## src/rtl/ifetch_pkg.sv

```systemverilog
// rtl/ifetch_pkg.sv - shared types and constants for the instruction-fetch controller
package ifetch_pkg;

    typedef enum logic {
        IDLE = 1'b0,
        RUN  = 1'b1
    } fetch_state_t;

    typedef struct packed {
        logic [31:0] pc;
        logic [31:0] instr;
    } fetch_entry_t;

    localparam int          ENTRY_W = $bits(fetch_entry_t);
    localparam logic [31:0] PC_STEP = 32'd1;

endpackage

```

## src/rtl/fetch_queue.sv

```systemverilog
// rtl/fetch_queue.sv - synchronous prefetch FIFO of {pc, instr} entries with flush
module fetch_queue
    import ifetch_pkg::*;
#(
    parameter int DEPTH = 2
) (
    input  logic                   clk,
    input  logic                   rst,
    input  logic                   push,
    input  logic                   pop,
    input  logic                   flush,
    input  logic [ENTRY_W-1:0]     wdata,
    output logic [ENTRY_W-1:0]     rdata,
    output logic                   full,
    output logic                   empty,
    output logic [$clog2(DEPTH):0] count
);
    localparam int AW = $clog2(DEPTH);
    localparam int CW = AW + 1;

    fetch_entry_t  mem [DEPTH];
    logic [AW-1:0] rd_ptr;
    logic [AW-1:0] wr_ptr;
    logic          do_push;
    logic          do_pop;

    assign empty   = (count == '0);
    assign full    = (count == CW'(DEPTH));
    assign do_pop  = pop && !empty;
    // A full queue still accepts a push when the head leaves in the same cycle.
    assign do_push = push && (!full || do_pop);
    assign rdata   = mem[rd_ptr];

    always_ff @(posedge clk) begin
        if (do_push && !flush) begin
            mem[wr_ptr] <= fetch_entry_t'(wdata);
        end
    end

    always_ff @(posedge clk) begin
        if (rst || flush) begin
            rd_ptr <= '0;
            wr_ptr <= '0;
            count  <= '0;
        end else begin
            if (do_push) wr_ptr <= wr_ptr + AW'(1);
            if (do_pop)  rd_ptr <= rd_ptr + AW'(1);
            case ({do_push, do_pop})
                2'b10:   count <= count + CW'(1);
                2'b01:   count <= count - CW'(1);
                default: ;
            endcase
        end
    end

endmodule

```

## src/rtl/ifetch_ctrl.sv

```systemverilog
// rtl/ifetch_ctrl.sv - PC, fetch FSM and redirect logic feeding decode through a prefetch queue
// Optional IFETCH_PERF_EN adds perf_fetch_cnt / perf_stall_cnt counters.
module ifetch_ctrl
    import ifetch_pkg::*;
#(
    parameter int          FIFO_DEPTH = 2,
    parameter logic [31:0] RESET_PC   = 32'd0
) (
    input  logic        clk,
    input  logic        rst,
    input  logic        fetch_en,
    output logic [31:0] imem_addr,
    input  logic [31:0] imem_instr,
    input  logic        redirect_valid,
    input  logic [31:0] redirect_pc,
    output logic        out_valid,
    input  logic        out_ready,
    output logic [31:0] out_instr,
    output logic [31:0] out_pc
`ifdef IFETCH_PERF_EN
    ,
    output logic [31:0] perf_fetch_cnt,
    output logic [31:0] perf_stall_cnt
`endif
);
    localparam int CW = $clog2(FIFO_DEPTH) + 1;

    fetch_state_t       state;
    logic [31:0]        pc;
    logic               fetch;
    logic               deq;
    logic               q_full;
    logic               q_empty;
    logic [CW-1:0]      q_count_unused;
    logic [ENTRY_W-1:0] q_wdata;
    logic [ENTRY_W-1:0] q_rdata;
    fetch_entry_t       head;

    assign imem_addr = pc;
    assign out_valid = !q_empty;
    assign deq       = out_valid && out_ready;
    // Redirect wins over fetch: the word at the old PC must never be enqueued.
    assign fetch     = (state == RUN) && !redirect_valid && (!q_full || deq);
    assign q_wdata   = {pc, imem_instr};
    assign head      = fetch_entry_t'(q_rdata);
    assign out_instr = out_valid ? head.instr : 32'd0;
    assign out_pc    = out_valid ? head.pc    : 32'd0;

    always_ff @(posedge clk) begin
        if (rst) begin
            state <= IDLE;
            pc    <= RESET_PC;
        end else begin
            case (state)
                IDLE:    if (fetch_en)  state <= RUN;
                RUN:     if (!fetch_en) state <= IDLE;
                default: state <= IDLE;
            endcase
            if (redirect_valid) begin
                pc <= redirect_pc;
            end else if (fetch) begin
                pc <= pc + PC_STEP;
            end
        end
    end

    fetch_queue #(
        .DEPTH(FIFO_DEPTH)
    ) u_queue (
        .clk   (clk),
        .rst   (rst),
        .push  (fetch),
        .pop   (deq),
        .flush (redirect_valid),
        .wdata (q_wdata),
        .rdata (q_rdata),
        .full  (q_full),
        .empty (q_empty),
        .count (q_count_unused)
    );

`ifdef IFETCH_PERF_EN
    always_ff @(posedge clk) begin
        if (rst) begin
            perf_fetch_cnt <= 32'd0;
            perf_stall_cnt <= 32'd0;
        end else begin
            if (fetch)                   perf_fetch_cnt <= perf_fetch_cnt + 32'd1;
            if (out_valid && !out_ready) perf_stall_cnt <= perf_stall_cnt + 32'd1;
        end
    end
`endif

endmodule

```

## config.mk

```make
export PLATFORM = asap7
export DESIGN_NAME = ifetch_ctrl
export DESIGN_NICKNAME = d
export VERILOG_FILES = /design/src/rtl/ifetch_pkg.sv /design/src/rtl/fetch_queue.sv /design/src/rtl/ifetch_ctrl.sv
export SDC_FILE = /design/constraint.sdc
export NUM_CORES = 1
export LEC_CHECK = 0
export BUFFER_PORTS_ARGS = -buffer_cell BUFx2_ASAP7_75t_R
export CORE_MARGIN = 0.75
export CORE_UTILIZATION = 40
export CORNER = TC
export DETAILED_ROUTE_END_ITERATION = 16
export GPL_ROUTABILITY_DRIVEN = 0
export PLACE_DENSITY = 0.68
export SLEW_MARGIN = 20
export SYNTH_ARGS = -nofsm -noshare
export SYNTH_HDL_FRONTEND = slang
export SYNTH_SLANG_ARGS = --single-unit
export TNS_END_PERCENT = 10
```

## constraint.sdc

```tcl
# times in ps, capacitances in fF
create_clock -name clk -period 344 [get_ports clk]
set_input_delay 34.4 -clock clk [delete_from_list [all_inputs] [get_ports clk]]
set_output_delay 34.4 -clock clk [all_outputs]
set_load 5 [all_outputs]
```

# ---- Word-level counts from Yosys, hierarchy flattened
# Memory sizes are Yosys's and may differ from the RTL's. A register that Yosys moved wholly into a read port is not among the register bits.
# Cells that the tools add are included.
dict set report totals {
  ramBits 128
  reg_bits 37
  n_memories 1
  output_inout_bits 97
  inputBits 69
  elab_cells 39
}
# name depth word_bits read_ports rd_ports_with_merged_regs write_ports line
set mem_list {}
lappend mem_list {u_queue.mem 2 64 1 1 1 fetch_queue.sv:21} ;# fetch_entry_t mem [DEPTH];
dict set report op_classes {
  n_eq_ne 3
  addsub 5
  n_mux 10
  reduce_logical 15
}
# op count
set ops {}
lappend ops {{$mux W32} 4}
lappend ops {{$add A32 B1 Y32 const B} 1}
lappend ops {{$logic_and A1 B1 Y1} 6}
lappend ops {{$mux W1} 5}
lappend ops {{$eq A2 B2 Y1 const B} 2}
lappend ops {{$pmux W2 S2} 1}
lappend ops {{$reduce_bool A2 Y1} 2}
lappend ops {{$logic_not A1 Y1} 3}
lappend ops {{$logic_or A1 B1 Y1} 3}
lappend ops {{$add A1 B1 Y1 const B} 2}
lappend ops {{$add A2 B1 Y2 const B} 1}
lappend ops {{$eq A2 B1 Y1 const B} 1}
lappend ops {{$logic_not A2 Y1} 1}
lappend ops {{$sub A2 B1 Y2 const B} 1}

# ---- Longest topological paths before layout
# Gate-level depths: netlist (run 1).
dict set report logic_depth {
  word_depth 9
  depth_mapped 8
  depth_no_buf 6
}

# ---- Hierarchy
# A second synthesis (run 1) with hierarchy kept.
dict set report hier_totals {
  cells_unflattened 981
  area_unflattened_um2 124.047
}
# module area_each_um2 cells_per_inst seq_area_each_um2 n_inst
set by_module_without_submodules {}
lappend by_module_without_submodules {fetch_queue 88.296 666 38.783 1}
lappend by_module_without_submodules {ifetch_ctrl 35.750 315 9.623 1}

# ---- Worst setup path after synthesis (run 1)
# OpenSTA, ideal clock, no wires.
dict set report synth_path {
  path_type {register to register}
  startpoint {register pc[0] (netlist: imem_addr[0])}
  endpoint {register pc[30] (netlist: imem_addr[30])}
  n_path_buf 1
  path_slack_ps 8.1
  period_less_slack_ps 335.9
  arrival_ps 314.5
  stages_incl_launch_ff 8
  setup_ps 21.4
  t_required_ps 322.6
  path_cell_list {DFFHQNx1 OR3x1 OR5x1 BUFx6f OR3x2 OR2x6 OR5x1 AOI211x1}
}
dict set report synth_between {
  elab_chain_cells 3
}
# item line
set synth_rtl {}
lappend synth_rtl {{start: declaration} ifetch_ctrl.sv:29} ;# logic [31:0] pc;
lappend synth_rtl {{start signal: assignment} ifetch_ctrl.sv:60} ;# pc <= redirect_pc;
lappend synth_rtl {{start signal: assignment} ifetch_ctrl.sv:62} ;# pc <= pc + PC_STEP;
lappend synth_rtl {{$add A32 B1 Y32} ifetch_ctrl.sv:62}
lappend synth_rtl {{$mux W32} ifetch_ctrl.sv:61} ;# end else if (fetch) begin
lappend synth_rtl {{$mux W32} ifetch_ctrl.sv:59} ;# if (redirect_valid) begin
# Every way passes these cells. The select of a mux whose other input is x is not followed.
# A chain may end at the register's enable or synchronous reset.

==> impl_metrics.yaml, run 1 <==
yosys:
  yosysWarnings: 1
  synthArstFlopShare_pct: 0
  syn_nets: 982
  syn_area_um2: 114
  yosys.area.top_type: "DFFHQNx1"
  syn_inst: 913
  synth_common_cells: "DFFHQNx1, NAND2x1, INVx1, AO21x1, OA21x2"
  netlist_top_cells_area: "DFFHQNx1, NAND2x1, OA211x2"
  synth.ff_latch_count: 166
  synth_top_area_share_pct: 42.4
  seq_area_frac_synth_pct: 42.4
  yosysMostFrequentCell: "DFFHQNx1"
  syn_area_per_cell_um2: 0.125
  synth_cell_type_count: 34
  synth_flop_cell: "DFFHQNx1"
power:
  p_per_area_mw_per_mm2: 11700
  p_leak_nw: 153
  ir_drop_v: 0.00468
  p_total_w: 0.00178
sta:
  fin_skew_ps: 5.93
  slew_headroom_pct: 66.0
  worstMarginPinSlew_ps: 109
  setup-violations-final: 0
  period_minus_slack_ps: 338
  hold_ws_ps: 3.48
  slew_viol_final: 0
  fin_ws_ps: 5.87
  period_share_pct: 98.3
  fmax_mhz: 2960
  rsz0062_at_grt: "yes"
  hold_viol_final: 0
clocking:
  htreeDepth: 4
  clkTransAtPathRegs_ps: 19
  cts_root_buffer: "BUFx4"
  cts.path.max_buffers: 2
  cts_tree: "done"
  cts-buffers-inserted: 17
  cts_num_sinks: 166
  insertion_delay_ps: 86
setup_path:
  cp.required_ps: 310
  path_max_fanout: 10
  r2r-start: "imem_addr[7]"
  cp-start-kind: "flop"
  crit_type: "reg2out"
  arrival_ps: 304
  end_kind: "primary output"
layout:
  area.sequential_um2: 48.4
  finalInstanceArea_um2: 152
  drive_above_1_share_pct: 50.6
  multi_input_area_um2: 57.0
  fillers: 1418
  areaGrowthSynthToFinish_pct: 32.9
  nNetsFinal: 1288
  antennaDiodeCount: 0
detailed_routing:
  via_count: 9057
  viasPerCell: 6.68
  drt_wl_total_mm: 2.58
  remaining_drc_errors: 0
  antenna_left: 0
  drt-initial-drc-count: 185
  firstDrtPassIters: 4
  wire_per_inst_um: 1.90
placed_design:
  portBuffers: 165
  place_area_um2: 129
  dp_slack_ps: 9.45
  dpl.hpwl_mm: 1.58
min_path:
  worstHoldPathType: "in2reg"
  worstHoldStart: "imem_instr[21]"
floorplanning:
  die_w_um: 18.4
  dieArea_um2: 338
  rows: 62
  io-pin-count: 166
  die_h_um: 18.4
  core_um2: 282
  initial_utilization_pct: 40.5
global_routing:
  grt_usage_pct: 8.61
  grt_overflow_total: 0
  grt_pass1_vias: 8126
  grt_max_degree: 107
  grt_first_pass_wirelength_mm: 3.80
run:
  maxCapViolations: 0
run_status:
  status: "finished, final reports clean"
[path summary, 6_finish.rpt]
check,cells past startpoint,to,slack (ps)
setup / recovery,6,out_instr[13],6
hold / removal,4,u_queue.mem[1][21],3
setup reg to reg,6,imem_addr[30],7
hold reg to reg,2,u_queue.mem[1][32],65
[sequential cells by signal, indices dropped and copies added, names as in the netlist, named ones only]
register,count
imem_addr,32
u_queue.rd_ptr,1
u_queue.count,2
u_queue.wr_ptr,1
state,1
u_queue.mem,128
[area by class of cell]
cell class	count	area share, %
clock buffer	22	3.51
clock inverter	9	0.702
inverter	104	3.00
multi-input combinational	578	37.6
sequential	166	31.9
tap	124	2.38
timing repair buffer	352	20.9
[per-layer routing]
layer	GRT usage, %	wire (um)	vias to the layer above
M2	20.0	1050	4797
M4	2.56	204	123
M7	0	0	-
M1	-	-	3639
M3	16.7	1240	498
M6	0	0	0
M5	2.91	84	0
[critical path, stage by stage, from the launching register on]
cell,delay (ps)
DFFHQNx3,77
BUFx12f,26
BUFx6f,22
BUFx16f,25
NAND2x1,11
OA211x2,30
BUFx6f,20
[placed cells by master (no fill, tap or decap), types with 6 or more instances in the layout]
cell type,count
OA21x2,73
OR2x2,14
AO21x1,84
BUFx10,17
BUFx6f,38
AO32x1,12
OR4x1,7
AND3x1,22
AND2x2,48
OA211x2,71
NAND2x2,13
NAND2x1,132
OR3x1,22
DFFHQNx1,164
BUFx3,52
NOR2x1,39
INVx1,104
BUFx24,6
XNOR2x2,9
OAI21x1,9
BUFx2,249
[power by group]
group / switching [W] / internal (W) / leakage [nW]
clock: 0.000236 / 0.000345 / 9.24
sequential: 0.0000724 / 0.000732 / 38.1
combinational: 0.000158 / 0.000231 / 106
total: 0.000467 / 0.00131 / 153
[cell families after synthesis]
| family | after synthesis | synth area share [%] |
|---|---|---|
| AOI/OAI and AO/OA | 259 | 23.7 |
| DFF | 166 | 42.4 |
| buffers and inverters | 169 | 8.33 |
| and+or+nand+nor | 309 | 24.1 |
| xor gates and xnor gates | 10 | 1.40 |
[metrics by stage]
stage | utilization, % | setup TNS, ps | instances
2_1_floorplan | - | 0 | 913
3_3_place_gp | 45.6 | 0 | 1170
6_report | 53.8 | 0 | 1355
3_5_place_dp | 45.6 | 0 | 1170
5_1_grt | 53.8 | -46.5 | 1355
4_1_cts | 50.7 | 0 | 1309
[repair_timing]
item | 4_1_cts | 5_1_grt
endpoints found under the setup margin | 61 | 64
resized for setup | 2 | 129
hold buffers | 108 | 20
hold endpoints to repair | 99 | 27
cloned | 0 | 8
pin swaps | 0 | 15
setup buffers | 0 | 17
Power figures use the tool's default switching activity.
==> run 2, diff against run 1 <==
--- a/config.mk
+++ b/config.mk
@@ -11,7 +11,9 @@
 export CORNER = TC
 export DETAILED_ROUTE_END_ITERATION = 16
 export GPL_ROUTABILITY_DRIVEN = 0
+export MAX_ROUTING_LAYER = M5
 export PLACE_DENSITY = 0.68
+export REMOVE_ABC_BUFFERS = 1
 export SLEW_MARGIN = 20
 export SYNTH_ARGS = -nofsm -noshare
 export SYNTH_HDL_FRONTEND = slang
==> impl_metrics.yaml, run 2 (synthesized netlist as in run 1, its figures left out) <==
sta:
  fin_ws_ps: -5.31
  fmax_mhz: 2860
  hold_viol_final: 0
  slew_headroom_pct: 49.2
  slew_viol_final: 0
  fin_skew_ps: 7.16
  period_minus_slack_ps: 349
  period_share_pct: 102
  rsz0062_at_grt: "yes"
  worstMarginPinSlew_ps: 162
  setup-violations-final: 3
  hold_ws_ps: 3.92
power:
  p_per_area_mw_per_mm2: 12000
  p_leak_nw: 135
  ir_drop_v: 0.00449
  p_total_w: 0.00173
setup_path:
  crit_buf_inv: 3
  end_kind: "primary output"
  arrival_ps: 315
  cp.required_ps: 310
  cp_top_family: "buffers and inverters"
  crit_type: "reg2out"
  cp_slowest_cell: "DFFHQNx3"
  cp-start-kind: "flop"
  critical_path.cell_chain: "BUFx6f, BUFx12f, OA211x2, BUFx2"
  max_stage_delay_ps: 74
  path_max_fanout: 38
run:
  maxCapViolations: 0
detailed_routing:
  viasPerCell: 6.65
  drt-initial-drc-count: 149
  remaining_drc_errors: 0
  antenna_left: 0
  drt_wl_total_mm: 2.47
  via_count: 8745
  wire_per_inst_um: 1.88
  firstDrtPassIters: 4
floorplanning:
  rows: 62
  initial_utilization_pct: 40.5
  die_w_um: 18.4
  die_h_um: 18.4
  io-pin-count: 166
  dieArea_um2: 338
  core_um2: 282
clocking:
  cts-buffers-inserted: 17
  cts_tree: "done"
  cts_num_sinks: 166
  htreeDepth: 4
  insertion_delay_ps: 87
  cts.path.max_buffers: 2
  clkTransAtPathRegs_ps: 18
  cts_root_buffer: "BUFx4"
layout:
  multi_input_area_um2: 57.3
  final_cells: 1315
  finish.utilization_pct: 51.4
  drive_above_1_share_pct: 49.3
  nNetsFinal: 1247
  regMostFlops: "u_queue.mem"
  fillers: 1460
  area.sequential_um2: 48.4
  layout_commonest_cell: "BUFx2"
  antennaDiodeCount: 0
  finalInstanceArea_um2: 145
  areaGrowthSynthToFinish_pct: 26.9
  layout_common_cells: "BUFx2, DFFHQNx1, NAND2x1"
  largest_register_ffs: 128
global_routing:
  grt_usage_pct: 11.2
  grt_overflow_total: 0
  grt_pass1_vias: 7945
  grt_max_degree: 65
  grt_first_pass_wirelength_mm: 3.81
min_path:
  worstHoldPathType: "in2reg"
run_status:
  violations: "setup timing"
  status: "complete, but fails checks"
placed_design:
  dpl.hpwl_mm: 1.64
  placed_cells: 1166
  portBuffers: 165
  place_area_um2: 128
==> run 2: cell count changes in the layout (fill, tap and decap cells not counted), moves of 2 or more <==
cell,before,now
BUFx3,52,28
BUFx6f,38,14
BUFx2,249,263
NAND2x1,132,127
NAND2x2,13,18
BUFx24,6,2
INVx3,4,0
BUFx10,17,20
BUFx16f,4,1
INVx5,1,4
BUFx12f,3,1
BUFx4f,2,4
==> run 2: report_power, final <==
group          internal, W  total (W)  switching (W)
Clock             0.000314   0.000549       0.000236
Sequential        0.000732   0.000806      0.0000735
Combinational     0.000224   0.000379       0.000155
Total              0.00127    0.00173       0.000464
==> run 2: worst paths after layout <==
kind	from	endpoint	slack [ps]	cells past startpoint
min	redirect_pc[15]	imem_addr[15]	4	3
max	flop	out_instr[17]	-5	4
max reg2reg	u_queue.count[1]	u_queue.mem[1][6]	4	6
min reg2reg	u_queue.mem[1][43]	u_queue.mem[1][43]	65	2
==> run 2: worst min-delay path, cell delays in order <==
cell and delay (ps):
BUFx2 14, OR2x2 16, OA211x2 22
==> run 2: stage by stage <==
step	setup TNS (ps)	setup slack (ps)
6_report	-6.96	-5.31
3_5_place_dp	0	21.1
3_3_place_gp	0	22.3
4_1_cts	0	0.239
5_1_grt	-147	-13.2
2_1_floorplan	-35468	-240
==> run 2: what timing repair did <==
| action | in CTS | in global routing |
|---|---|---|
| setup buffers | 0 | 3 |
| hold buffers | 105 | 7 |
| gates resized for setup | 6 | 56 |
| hold endpoints to repair | 95 | 7 |
| setup endpoints to repair | 46 | 64 |
| cloned | 0 | 2 |
| pin swaps | 0 | 26 |
==> run 2: area by class of cell <==
class                   instances  share of cell area (%)
well taps                     124                    2.49
inverters                     104                    3.14
multi-input cells             578                    39.5
flip-flops and latches        166                    33.4
repair buffers                311                    17.2
clock buffers                  24                    3.42
clock inverters                 8                   0.744
==> run 2: per-layer routing <==
layer / up-vias / wire length [um] / share of wire (%) / GRT usage [%]
M7: - / 0 / 0 / -
M5: 0 / 58 / 2.3 / 2.04
M6: 0 / 0 / 0 / -
M3: 400 / 1150 / 47 / 16.7
M1: 3558 / - / - / -
M4: 79 / 199 / 8.1 / 2.64
M2: 4708 / 1060 / 43 / 20.7
==> run 3, diff against run 2 <==
--- a/config.mk
+++ b/config.mk
@@ -5,7 +5,9 @@
 export SDC_FILE = /design/constraint.sdc
 export NUM_CORES = 1
 export LEC_CHECK = 0
+export ABC_CLOCK_PERIOD_IN_PS = 344
 export BUFFER_PORTS_ARGS = -buffer_cell BUFx2_ASAP7_75t_R
+export CORE_ASPECT_RATIO = 1.1
 export CORE_MARGIN = 0.75
 export CORE_UTILIZATION = 40
 export CORNER = TC
==> impl_metrics.yaml, run 3 (synthesized netlist as in run 1, its figures left out) <==
run:
  maxCapViolations: 0
global_routing:
  grt_pass1_vias: 7906
  grt_usage_pct: 11.2
  grt_first_pass_wirelength_mm: 3.80
  grt_max_degree: 76
  grt_overflow_total: 0
sta:
  rsz0062_at_grt: "yes"
  period_minus_slack_ps: 343
  worstMarginPinSlew_ps: 117
  hold_ws_ps: 3.31
  fin_skew_ps: 6.28
  period_share_pct: 99.8
  slew_headroom_pct: 63.4
  slew_viol_final: 0
  fin_ws_ps: 0.678
  setup-violations-final: 0
  fmax_mhz: 2910
  hold_viol_final: 0
detailed_routing:
  remaining_drc_errors: 0
  drt-initial-drc-count: 173
  wl_m4_um: 191
  wl_m2_um: 995
  wl_m3_mm: 1.14
  via_count: 8693
  drt_wl_total_mm: 2.40
  viasPerCell: 6.60
  firstDrtPassIters: 3
  wire_per_inst_um: 1.82
  antenna_left: 0
setup_path:
  cp.required_ps: 310
  crit_type: "reg2out"
  cp-start-kind: "flop"
  end_kind: "primary output"
  rrSetupSlack_ps: 9
  path_max_fanout: 68
  arrival_ps: 309
floorplanning:
  die_w_um: 17.6
  core_um2: 282
  io-pin-count: 166
  die_h_um: 19.2
  rows: 65
  initial_utilization_pct: 40.4
  dieArea_um2: 338
min_path:
  worstHoldPathType: "in2reg"
placed_design:
  dp_slack_ps: 3.76
  place_area_um2: 128
  dpl.hpwl_mm: 1.61
  portBuffers: 165
layout:
  fillers: 1484
  finish.utilization_pct: 50.7
  finalInstanceArea_um2: 143
  layout_common_cells: "BUFx2, DFFHQNx1, NAND2x1"
  antennaDiodeCount: 0
  largest_register_ffs: 128
  area.sequential_um2: 48.4
  nNetsFinal: 1243
  drive_above_1_share_pct: 47.9
  regMostFlops: "u_queue.mem"
  multi_input_area_um2: 56.3
  areaGrowthSynthToFinish_pct: 25.5
  layout_commonest_cell: "BUFx2"
clocking:
  insertion_delay_ps: 86
  cts_root_buffer: "BUFx4"
  cts_tree: "done"
  cts.path.max_buffers: 2
  htreeDepth: 4
  clkTransAtPathRegs_ps: 18
  cts_num_sinks: 166
  cts-buffers-inserted: 17
power:
  ir_drop_v: 0.00486
  p_leak_nw: 131
  p_per_area_mw_per_mm2: 12400
  p_total_w: 0.00178
run_status:
  status: "finished, final reports clean"
-- run 3: changes by cell type in the layout (fill, tap and decap cells not counted), sizes merged --
cell and delta:
INV -2, BUF -1, CKINVDC -1
-- run 3: power breakdown --
part	switching (W)	internal, W	total, W
Clock	0.000226	0.000376	0.000602
Combinational	0.000153	0.000219	0.000372
Sequential	0.0000694	0.000732	0.000802
Total	0.000449	0.00133	0.00178
-- run 3: final cells by class --
type,count,area share (%)
multi-input cells,578,39.3
repair buffers,307,16.5
flip-flops and latches,166,33.8
inverters,104,3.18
clock inverters,5,0.305
clock buffers,27,4.22
well taps,130,2.65
-- run 3: repair_timing --
action,in CTS,in global routing
hold buffers,104,8
endpoints found under the hold margin,95,9
cloned,0,0
pin swaps,1,7
setup buffers,2,0
resized for setup,5,3
setup endpoints to repair,65,45
-- run 3: per-layer routing --
metal | track usage [%] | vias to the layer above | share of wire (%)
M1 | - | 3550 | -
M2 | 20.5 | 4659 | 42
M3 | 17.0 | 402 | 47
M4 | 2.46 | 82 | 8.0
M5 | 2.12 | 0 | 3.1
M6 | - | 0 | 0
M7 | - | - | 0
-- run 3: final timing paths --
path,start,endpoint,cells after the start
worst max-delay path,flop,out_instr[12],3
worst max register to register,imem_addr[7],imem_addr[30],6
worst min register to register,u_queue.mem[1][38],u_queue.mem[1][38],2
worst min-delay path,redirect_pc[8],imem_addr[8],4
-- run 3: metrics by stage --
step	instances	TNS [ps]
final	1317	0
after global routing	1317	-11.1
after global placement	1171	0
after floorplan	848	-35468
after CTS	1309	0
after detailed placement	1171	0
-- run 3: critical path, stage by stage (launching register included) --
cell,delay [ps]
DFFHQNx3,77
BUFx12f,30
OA211x2,55
BUFx2,29
